--- config.mk ---
export PLATFORM = ihp-sg13g2
export DESIGN_NAME = mem_port_arbiter
export DESIGN_NICKNAME = d
export VERILOG_FILES = /design/src/rtl/mem_port_arbiter.sv
export SDC_FILE = /design/constraint.sdc
export NUM_CORES = 1
export LEC_CHECK = 0
export BUFFER_PORTS_ARGS = -buffer_cell sg13g2_buf_4
export CAP_MARGIN = 20
export CORE_UTILIZATION = 49
export DETAILED_ROUTE_END_ITERATION = 10
export PLACE_DENSITY = 0.82
export RECOVER_POWER = 25
export SKIP_CTS_REPAIR_TIMING = 1
export SYNTH_ARGS = -nofsm -noshare
export SYNTH_HDL_FRONTEND = slang
export SYNTH_SLANG_ARGS = --single-unit
--- constraint.sdc ---
create_clock -name clk -period 1.6 [get_ports clk]
set_input_delay 0.24 -clock clk [delete_from_list [all_inputs] [get_ports clk]]
set_output_delay 0.24 -clock clk [all_outputs]
set_load 0.01 [all_outputs]
--- src/rtl/mem_port_arbiter.sv ---
// N-port round-robin arbiter for the shared memory port, with in-order read-response routing.
// Build option: define MEM_ARB_PORT0_PRIORITY_EN to give port 0 absolute priority.
module mem_port_arbiter #(
  parameter int NUM_PORTS = 2,
  parameter int ADDR_W    = 15,
  parameter int DATA_W    = 16,
  parameter int RD_LAT    = 1
) (
  input  logic                        clk,
  input  logic                        reset,
  input  logic [NUM_PORTS-1:0]        req,
  input  logic [NUM_PORTS-1:0]        we,
  input  logic [NUM_PORTS*ADDR_W-1:0] addr,
  input  logic [NUM_PORTS*DATA_W-1:0] wdata,
  output logic [NUM_PORTS-1:0]        gnt,
  output logic [NUM_PORTS-1:0]        rvalid,
  output logic [DATA_W-1:0]           rdata,
  output logic                        mem_en,
  output logic                        mem_we,
  output logic [ADDR_W-1:0]           mem_addr,
  output logic [DATA_W-1:0]           mem_wdata,
  input  logic [DATA_W-1:0]           mem_rdata
);
  localparam int IDW = $clog2(NUM_PORTS);
  localparam logic [IDW-1:0] LAST_ID = IDW'(NUM_PORTS - 1);
  localparam logic [IDW:0]   NP_W    = (IDW + 1)'(NUM_PORTS);

  logic [IDW-1:0]       ptr_q, ptr_d;
  logic                 win_vld;
  logic [IDW-1:0]       win_id;
  logic                 hold_ptr;
  logic [IDW:0]         scan_sum;
  logic [IDW-1:0]       scan_id;

  logic                 mem_en_q, mem_en_d;
  logic                 mem_we_q, mem_we_d;
  logic [ADDR_W-1:0]    mem_addr_q, mem_addr_d;
  logic [DATA_W-1:0]    mem_wdata_q, mem_wdata_d;

  logic [RD_LAT-1:0]    tag_vld_q, tag_vld_d;
  logic [IDW-1:0]       tag_id_q [RD_LAT];
  logic [IDW-1:0]       tag_id_d [RD_LAT];

  logic [NUM_PORTS-1:0] rvalid_q, rvalid_d;
  logic [DATA_W-1:0]    rdata_q, rdata_d;

  always_comb begin
    win_vld  = 1'b0;
    win_id   = '0;
    hold_ptr = 1'b0;
    scan_sum = '0;
    scan_id  = '0;
    // Scan from the far offset down so the requester nearest the pointer is written last and wins.
    for (int off = NUM_PORTS - 1; off >= 0; off--) begin
      scan_sum = {1'b0, ptr_q} + (IDW + 1)'(off);
      if (scan_sum >= NP_W) scan_sum = scan_sum - NP_W;
      scan_id = scan_sum[IDW-1:0];
      if (req[scan_id]) begin
        win_vld = 1'b1;
        win_id  = scan_id;
      end
    end
`ifdef MEM_ARB_PORT0_PRIORITY_EN
    if (req[0]) begin
      win_vld  = 1'b1;
      win_id   = '0;
      hold_ptr = 1'b1;
    end
`endif
    if (reset) win_vld = 1'b0;
  end

  always_comb begin
    gnt = '0;
    if (win_vld) gnt[win_id] = 1'b1;
  end

  always_comb begin
    ptr_d       = ptr_q;
    mem_en_d    = win_vld;
    mem_we_d    = mem_we_q;
    mem_addr_d  = mem_addr_q;
    mem_wdata_d = mem_wdata_q;
    if (win_vld) begin
      if (!hold_ptr) ptr_d = (win_id == LAST_ID) ? '0 : win_id + 1'b1;
      mem_we_d    = we[win_id];
      mem_addr_d  = addr[int'(win_id)*ADDR_W +: ADDR_W];
      mem_wdata_d = wdata[int'(win_id)*DATA_W +: DATA_W];
    end
  end

  // Read ownership travels alongside the memory latency; writes enter as invalid slots.
  always_comb begin
    tag_vld_d[0] = win_vld & ~we[win_id];
    tag_id_d[0]  = win_id;
    for (int i = 1; i < RD_LAT; i++) begin
      tag_vld_d[i] = tag_vld_q[i-1];
      tag_id_d[i]  = tag_id_q[i-1];
    end
    rvalid_d = '0;
    rdata_d  = rdata_q;
    if (tag_vld_q[RD_LAT-1]) begin
      rvalid_d[tag_id_q[RD_LAT-1]] = 1'b1;
      rdata_d                      = mem_rdata;
    end
  end

  always_ff @(posedge clk or posedge reset) begin
    if (reset) begin
      ptr_q       <= '0;
      mem_en_q    <= 1'b0;
      mem_we_q    <= 1'b0;
      mem_addr_q  <= '0;
      mem_wdata_q <= '0;
      tag_vld_q   <= '0;
      for (int i = 0; i < RD_LAT; i++) tag_id_q[i] <= '0;
      rvalid_q    <= '0;
      rdata_q     <= '0;
    end else begin
      ptr_q       <= ptr_d;
      mem_en_q    <= mem_en_d;
      mem_we_q    <= mem_we_d;
      mem_addr_q  <= mem_addr_d;
      mem_wdata_q <= mem_wdata_d;
      tag_vld_q   <= tag_vld_d;
      for (int i = 0; i < RD_LAT; i++) tag_id_q[i] <= tag_id_d[i];
      rvalid_q    <= rvalid_d;
      rdata_q     <= rdata_d;
    end
  end

  assign mem_en    = mem_en_q;
  assign mem_we    = mem_we_q;
  assign mem_addr  = mem_addr_q;
  assign mem_wdata = mem_wdata_q;
  assign rvalid    = rvalid_q;
  assign rdata     = rdata_q;

endmodule

==> impl_metrics.json, run 1 <==
{
  "outcome": "completed",
  "fmax_mhz": 834,
  "die_area_mm2": 0.0187,
  "cts_buffer_depth": 2,
  "clkLatencyLatePin_ns": 0.23,
  "cts_buffers": 9,
  "syn_to_final_growth_pct": 39.6,
  "r2r-start": "ptr_q",
  "finalSetupViolCount": 0,
  "r2r-end": "mem_wdata[2]",
  "seq_area_frac_synth": 0.521,
  "vias": 2545,
  "grt_overflow_total": 0,
  "clkSlewWorstSetupHoldPaths_ns": 0.05,
  "grtUsageTotal": 0.0908,
  "synth_cells": 275,
  "dr.pass1.iters": 4,
  "gp_congestion": 0.553,
  "worstMarginPinSlew_ns": 0.286,
  "grt_use_metal3": 0.152,
  "p_leak_nw": 244,
  "cp.depth": 5,
  "cp_cell_sequence": "buf_1 -> inv_1 -> o21ai_1 -> nor2_1 -> buf_4",
  "synth_top_area_share": 0.521,
  "taps": 0,
  "period_needed_ns": 1.20,
  "nets": 523,
  "grt_start_max_net_pins": 9,
  "syn_area_per_cell_um2": 18.5,
  "metal2_usage": 0.219,
  "drv_cap": 0,
  "critPathMaxStageDelay_ns": 0.20,
  "min_from": "wdata[15]",
  "ys_warn_count": 1,
  "crit_required_ns": 1.36,
  "crit_arrival_ns": 0.96,
  "diodes": 0,
  "multi_input_area_mm2": 0.00178,
  "cts.sinks": 54,
  "top_level_ports": 137,
  "wl_per_cell_um": 28.1,
  "finalMaxSlewViolations": 0,
  "peakVddDrop_mv": 6.45,
  "core_area_mm2": 0.00995,
  "fp-row-count": 26,
  "viasPerCell": 5.80,
  "holdPathEnd": "mem_wdata[15]",
  "drtIter0Drc": 208,
  "dpl.hpwl_um": 10500,
  "fillers": 449,
  "drtAntennaViolNets": 0,
  "yosysUniqueCellTypes": 18,
  "rsz0062_at_grt": "false",
  "drv_fanout": 0,
  "tns_ns": 0,
  "total_power_mw": 3.34,
  "mostFrequentLayoutCells": "136 x buf_4, 54 x dfrbpq_1, 46 x buf_1",
  "critPathLaunchType": "primary input",
  "cts_tree": "built",
  "grt_pass1_wl_um": 18600,
  "critPathMaxFanout": 8,
  "period_share": 0.750,
  "htree_levels": 3,
  "final_common_cell": "buf_4",
  "die_h_um": 137,
  "busiest_layer": "Metal2",
  "synth_nets": 359,
  "reg2reg_slack_ns": 0.54,
  "crit_type": "primary input to primary output",
  "antenna_found_initial": 0,
  "metal4_usage": 0,
  "endpoint_kind": "primary output",
  "drive_gt1_frac": 0.328,
  "drc": 0,
  "syn_area_mm2": 0.00507,
  "finalWirelength_um": 12300,
  "path_buf_inv": 3,
  "reg2reg_depth": 5,
  "ys_ff_latch": 54,
  "io_buffers": 136,
  "hp-class": "primary input to flop",
  "p_per_area_mw_per_mm2": 472,
  "path_delay_family": "buffers and inverters",
  "initial_utilization": 0.510,
  "critPathSlowestCell": "o21ai_1",
  "clock_skew_ns": 0.00728,
  "cts_root_buf": "buf_4",
  "yosysTopAreaCell": "dfrbpq_1",
  "relSlewSlack": 0.886,
  "regArea_mm2": 0.00265,
  "finalHoldViolations": 0,
  "min_path_cells": 3,
  "netlist_top_cells_area": "dfrbpq_1 52%, a221oi_1 9.2%, a22oi_1 6.8%",
  "die_width_um": 137,
  "grt_pass1_vias": 2745
}
[cell usage after synthesis, drive strengths merged]
cell    instances
o21ai          33
and2           34
buf            30
dfrbpq         54
mux2           17
nand2b          1
nor2b           2
a22oi          32
inv            37
a221oi         32
nor2            2
nand2           1
[worst reg2reg max path: stages (launching register included)]
cell and delay, ns:
dfrbpq_1 0.21, nand2b_1 0.12, buf_1 0.17, buf_1 0.18
a221oi_1 0.18, a22oi_1 0.08
[through the flow]
step / instance area [um^2] / setup WS (ns) / hold slack [ns] / util / cells
finish: 7080 / 0.401 / 0.174 / 0.712 / 439
global placement: 6970 / 0.452 / 0.233 / 0.700 / 428
CTS: 7110 / 0.433 / 0.159 / 0.714 / 439
floorplan: 5070 / 0.216 / 0.225 / - / 275
global route: 7080 / 0.326 / 0.144 / 0.712 / 439
detailed placement: 6970 / 0.410 / 0.238 / 0.700 / 428
[layer usage]
metal	up-vias	routed length [um]
Metal1	1358	-
Metal2	1130	6190
Metal3	55	5890
Metal4	2	249
Metal5	-	12
[power breakdown]
part / switching [mW] / total [mW] / internal (mW)
Sequential: 0.0722 / 2.12 / 2.05
Combinational: 0.309 / 0.730 / 0.422
Clock: 0.278 / 0.489 / 0.211
[layout make-up]
| cell class | count | area share |
|---|---|---|
| clock inverters | 2 | 0.00154 |
| flip-flops and latches | 54 | 0.373 |
| inverters | 37 | 0.0302 |
| multi-input cells | 154 | 0.252 |
| clock buffers | 9 | 0.0184 |
| repair buffers | 183 | 0.325 |
[worst max-delay path by stage]
stage,from,to
after global placement,reset,rdata[5]
after CTS,ptr_q,gnt[0]
after floorplan,reset,gnt[0]
after global routing,reset,rdata[8]
after detailed placement,reset,rdata[8]
final,reset,gnt[0]
[sequential cells by signal, indices dropped and copies added (netlist names)]
name       flops
mem_addr      15
mem_en         1
mem_wdata     16
mem_we         1
ptr_q          1
rdata         16
rvalid         2
tag_id_q       1
tag_vld_q      1
[kinds of logic after synthesis]
family | after synthesis | share of synthesized area
buffers and inverters | 67 | 0.128
AND/OR/NAND/NOR | 40 | 0.0712
AO/OA/AOI/OAI | 97 | 0.219
flip-flops | 54 | 0.521
multiplexers | 17 | 0.0608
No activity file was read; power rests on OpenSTA's default activity.
==> run 2, diff against run 1 <==
- CORE_UTILIZATION: 49 -> 44
- PLACE_DENSITY: 0.82 -> 0.78
- clock period: 1.6 -> 1.1 ns (I/O delays scaled with it)
==> run 2 against run 1 <==
Register-to-register slack got worse by 0.44 ns. Design area rose by 1.8%. Global-route usage shrank 0.55 points. Hold slack got worse by 0.071 ns. Non-clock buffer count rose by 10. First-iteration DRC count grew 13%. Routed wire length up 3.7%. Clock skew grew 0.00082 ns. Via count rose by 4.8%. Critical endpoint unchanged. Highest routed layer is now Metal4.
==> impl_metrics.json, run 2 (synthesis gave the netlist of run 1 again) <==
{
  "outcome": "completed",
  "critPathLaunchType": "primary input",
  "htree_levels": 3,
  "taps": 0,
  "multi_input_area_mm2": 0.00179,
  "grt_pass1_wl_um": 19200,
  "viasPerCell": 5.94,
  "wl_per_cell_um": 28.5,
  "finalWirelength_um": 12800,
  "setup_ws_ns": 0.0850,
  "dr.pass1.iters": 4,
  "place_inst": 437,
  "relSlewSlack": 0.908,
  "cts_root_buf": "buf_4",
  "final_cells": 449,
  "period_share": 0.923,
  "die_width_um": 142,
  "syn_to_final_growth_pct": 42.1,
  "drtAntennaViolNets": 0,
  "dpl_worst_slack_ns": 0.0539,
  "metal3_length_um": 5930,
  "finalMaxSlewViolations": 0,
  "p_per_area_mw_per_mm2": 681,
  "grt_overflow_total": 0,
  "diodes": 0,
  "period_needed_ns": 1.01,
  "drv_cap": 0,
  "p_sw_frac": 0.200,
  "drive_gt1_frac": 0.356,
  "peakVddDrop_mv": 6.73,
  "grt_start_max_net_pins": 9,
  "cts_buffer_depth": 2,
  "vias": 2667,
  "p_comb_frac": 0.225,
  "final_common_cell": "buf_4",
  "fmax_mhz": 985,
  "grtUsageTotal": 0.0853,
  "core_area_mm2": 0.0113,
  "antenna_found_initial": 0,
  "fp-row-count": 28,
  "regArea_mm2": 0.00265,
  "mostFrequentLayoutCells": "145 x buf_4, 53 x dfrbpq_1, 50 x buf_1",
  "crit_type": "primary input to primary output",
  "die_h_um": 142,
  "crit_arrival_ns": 0.85,
  "clkSlewWorstSetupHoldPaths_ns": 0.05,
  "p_leak_nw": 318,
  "finalSetupViolCount": 0,
  "fillers": 568,
  "power_frac_seq": 0.629,
  "switchingPower_uw": 980,
  "fin_hold_ws_ns": 0.104,
  "cts_tree": "built",
  "dr_wl_metal4_um": 390,
  "cts_buffers": 9,
  "drv_fanout": 0,
  "finalHoldViolations": 0,
  "worstMarginPinSlew_ns": 0.231,
  "top_level_ports": 137,
  "drc": 0,
  "initial_utilization": 0.448,
  "crit_required_ns": 0.94,
  "total_power_mw": 4.91,
  "clkLatencyLatePin_ns": 0.23,
  "drtIter0Drc": 236,
  "die_area_mm2": 0.0203,
  "clock_skew_ns": 0.00809,
  "grt_pass1_vias": 2804,
  "p_int_mw": 3.93,
  "hp-class": "primary input to flop",
  "wl_metal2_um": 6490,
  "nets": 533,
  "io_buffers": 136,
  "cts.sinks": 54,
  "dpl.hpwl_um": 10600,
  "gp_congestion": 0.547,
  "p_clk_frac": 0.146,
  "endpoint_kind": "primary output",
  "critPathMaxFanout": 8,
  "rsz0062_at_grt": "false"
}
==> run 2: layout make-up <==
| cell class | instances | share of cell area |
|---|---|---|
| clock buffers | 9 | 0.0181 |
| clock inverters | 2 | 0.00151 |
| inverters | 37 | 0.0297 |
| multi-input cells | 154 | 0.249 |
| flip-flops and latches | 54 | 0.367 |
| repair buffers | 193 | 0.335 |
==> run 2: path summary, 6_finish.rpt <==
kind / startpoint / to / slack, ns / depth (start not counted)
setup reg to reg: ptr_q / mem_wdata[7] / 0.10 / 5
min in group asynchronous: reset / ptr_q / 0.28 / 2
setup / recovery: reset / gnt[0] / 0.09 / 6
hold reg to reg: tag_id_q / rvalid[0] / 0.27 / 1
max in group asynchronous: reset / mem_addr[11] / 0.27 / 4
hold / removal: addr[10] / mem_addr[10] / 0.10 / 3
==> run 2: worst max-delay path, stage by stage <==
cell and delay (ns):
buf_1 0.08, inv_1 0.14, o21ai_1 0.08, buf_1 0.18, nor2_2 0.10, buf_4 0.10
==> run 2: power groups by stage <==
stage	sequential [mW]	combinational (mW)	clock, mW
finish	3.09	1.11	0.719
global route	3.11	1.20	0.802
CTS	3.09	1.11	0.731
detailed placement	3.12	1.11	0
global placement	3.11	1.08	0
floorplan	3.15	0.429	0
==> run 2: stage by stage <==
step                utilization  setup TNS [ns]  area (um^2)
finish                    0.637               0         7210
detailed placement        0.623               0         7060
global placement          0.623               0         7060
floorplan                     -               0         5080
global route              0.637               0         7210
CTS                       0.636         -0.0539         7200
==> run 2: per-layer routing <==
metal	global-route usage	vias to the layer above	part of all wire
Metal1	-	1375	-
Metal2	0.210	1214	0.51
Metal3	0.137	78	0.46
Metal4	0.00277	0	0.030
Metal5	0	-	0
==> run 3, diff against run 2 <==
- MAX_ROUTING_LAYER: unset -> Metal4
==> run 3 against run 2 <==
Hold slack about the same. Critical path depth unchanged. Core utilization unchanged. Cell count unchanged. Critical path type unchanged. Largest cell class unchanged.
==> impl_metrics.json, run 3 (synthesis gave the netlist of run 1 again) <==
{
  "vias": 2663,
  "core_area_mm2": 0.0113,
  "grt_pass1_wl_um": 19200,
  "diodes": 0,
  "die_width_um": 142,
  "grtUsageTotal": 0.119,
  "cts_buffer_depth": 2,
  "top_layer_used": "Metal4",
  "metal3_length_um": 5920,
  "p_leak_nw": 318,
  "crit_required_ns": 0.94,
  "hp-class": "primary input to flop",
  "drtAntennaViolNets": 0,
  "cts_tree": "built",
  "crit_type": "primary input to primary output",
  "worstMarginPinSlew_ns": 0.235,
  "fillers": 568,
  "min_path_cells": 3,
  "period_needed_ns": 1.02,
  "path_delay_family": "buffers and inverters",
  "path_common_cell": "buf_1",
  "period_share": 0.929,
  "nets": 533,
  "outcome": "completed",
  "fp-row-count": 28,
  "cts_buffers": 9,
  "antenna_found_initial": 0,
  "peakVddDrop_mv": 6.74,
  "cp.depth": 6,
  "drv_fanout": 0,
  "finalHoldViolations": 0,
  "initial_utilization": 0.448,
  "critPathMaxStageDelay_ns": 0.22,
  "cts.sinks": 54,
  "path_buf_inv": 4,
  "htree_levels": 3,
  "cts_root_buf": "buf_4",
  "drtIter0Drc": 186,
  "clock_skew_ns": 0.00965,
  "drc": 0,
  "dpl.hpwl_um": 10600,
  "drive_gt1_frac": 0.356,
  "multi_input_area_mm2": 0.00179,
  "dr_wl_metal4_um": 443,
  "finalSetupViolCount": 0,
  "wl_metal2_um": 6460,
  "final_cells": 449,
  "reg2reg_depth": 5,
  "grt_start_max_net_pins": 9,
  "finalWirelength_um": 12800,
  "taps": 0,
  "io_buffers": 136,
  "rsz0062_at_grt": "false",
  "top_level_ports": 137,
  "finalMaxSlewViolations": 0,
  "wl_per_cell_um": 28.5,
  "total_power_mw": 4.91,
  "critPathMaxFanout": 8,
  "drv_cap": 0,
  "mostFrequentLayoutCells": "145 x buf_4, 53 x dfrbpq_1, 50 x buf_1",
  "die_area_mm2": 0.0203,
  "syn_to_final_growth_pct": 42.1,
  "critPathSlowestCell": "buf_1",
  "viasPerCell": 5.93,
  "final_common_cell": "buf_4",
  "fin_hold_ws_ns": 0.103,
  "clkSlewWorstSetupHoldPaths_ns": 0.06,
  "cp_cell_sequence": "buf_1 -> inv_1 -> o21ai_1 -> buf_1 -> nor2_2 -> buf_4",
  "clkLatencyLatePin_ns": 0.23,
  "grt_pass1_vias": 2842,
  "tns_ns": 0,
  "endpoint_kind": "primary output",
  "fmax_mhz": 979,
  "critPathLaunchType": "primary input",
  "relSlewSlack": 0.906,
  "place_inst": 437,
  "grt_overflow_total": 0,
  "crit_arrival_ns": 0.86,
  "final_util": 0.637,
  "p_per_area_mw_per_mm2": 681,
  "die_h_um": 142,
  "gp_congestion": 0.684,
  "regArea_mm2": 0.00265,
  "dr.pass1.iters": 4
}
[run 3: final timing paths]
kind,startpoint,end,slack (ns)
setup / recovery,reset,gnt[0],0.08
hold / removal,addr[10],mem_addr[10],0.10
setup reg to reg,ptr_q,mem_wdata[7],0.10
hold reg to reg,tag_id_q,rvalid[0],0.27
max in group asynchronous,reset,mem_addr[11],0.25
min in group asynchronous,reset,ptr_q,0.29
[run 3: area by class of cell]
class,instances,share of cell area
clock buffers,9,0.0181
clock inverters,2,0.00151
inverters,37,0.0297
multi-input cells,154,0.249
flip-flops and latches,54,0.367
repair buffers,193,0.335
[run 3: metal layers]
layer,vias up,global-route usage
Metal4,0,0.00277
Metal1,1379,-
Metal2,1199,0.210
Metal5,-,-
Metal3,85,0.137
[run 3: power breakdown]
part	internal (mW)	switching [mW]	total [mW]
combinational	0.645	0.461	1.11
clock	0.308	0.407	0.715
sequential	2.98	0.110	3.09
[run 3: worst register-to-register path, stage delays in order (launching register included)]
cell      delay, ns
dfrbpq_2       0.20
nand2b_2       0.13
buf_4          0.11
buf_1          0.16
a221oi_1       0.17
a22oi_1        0.10
[run 3: through the flow]
stage	setup WS (ns)	instance area, um^2
6_report	0.0781	7210
3_3_place_gp	0.153	7060
2_1_floorplan	0.0926	5080
4_1_cts	-0.0539	7200
5_1_grt	0.0196	7210
3_5_place_dp	0.0539	7060
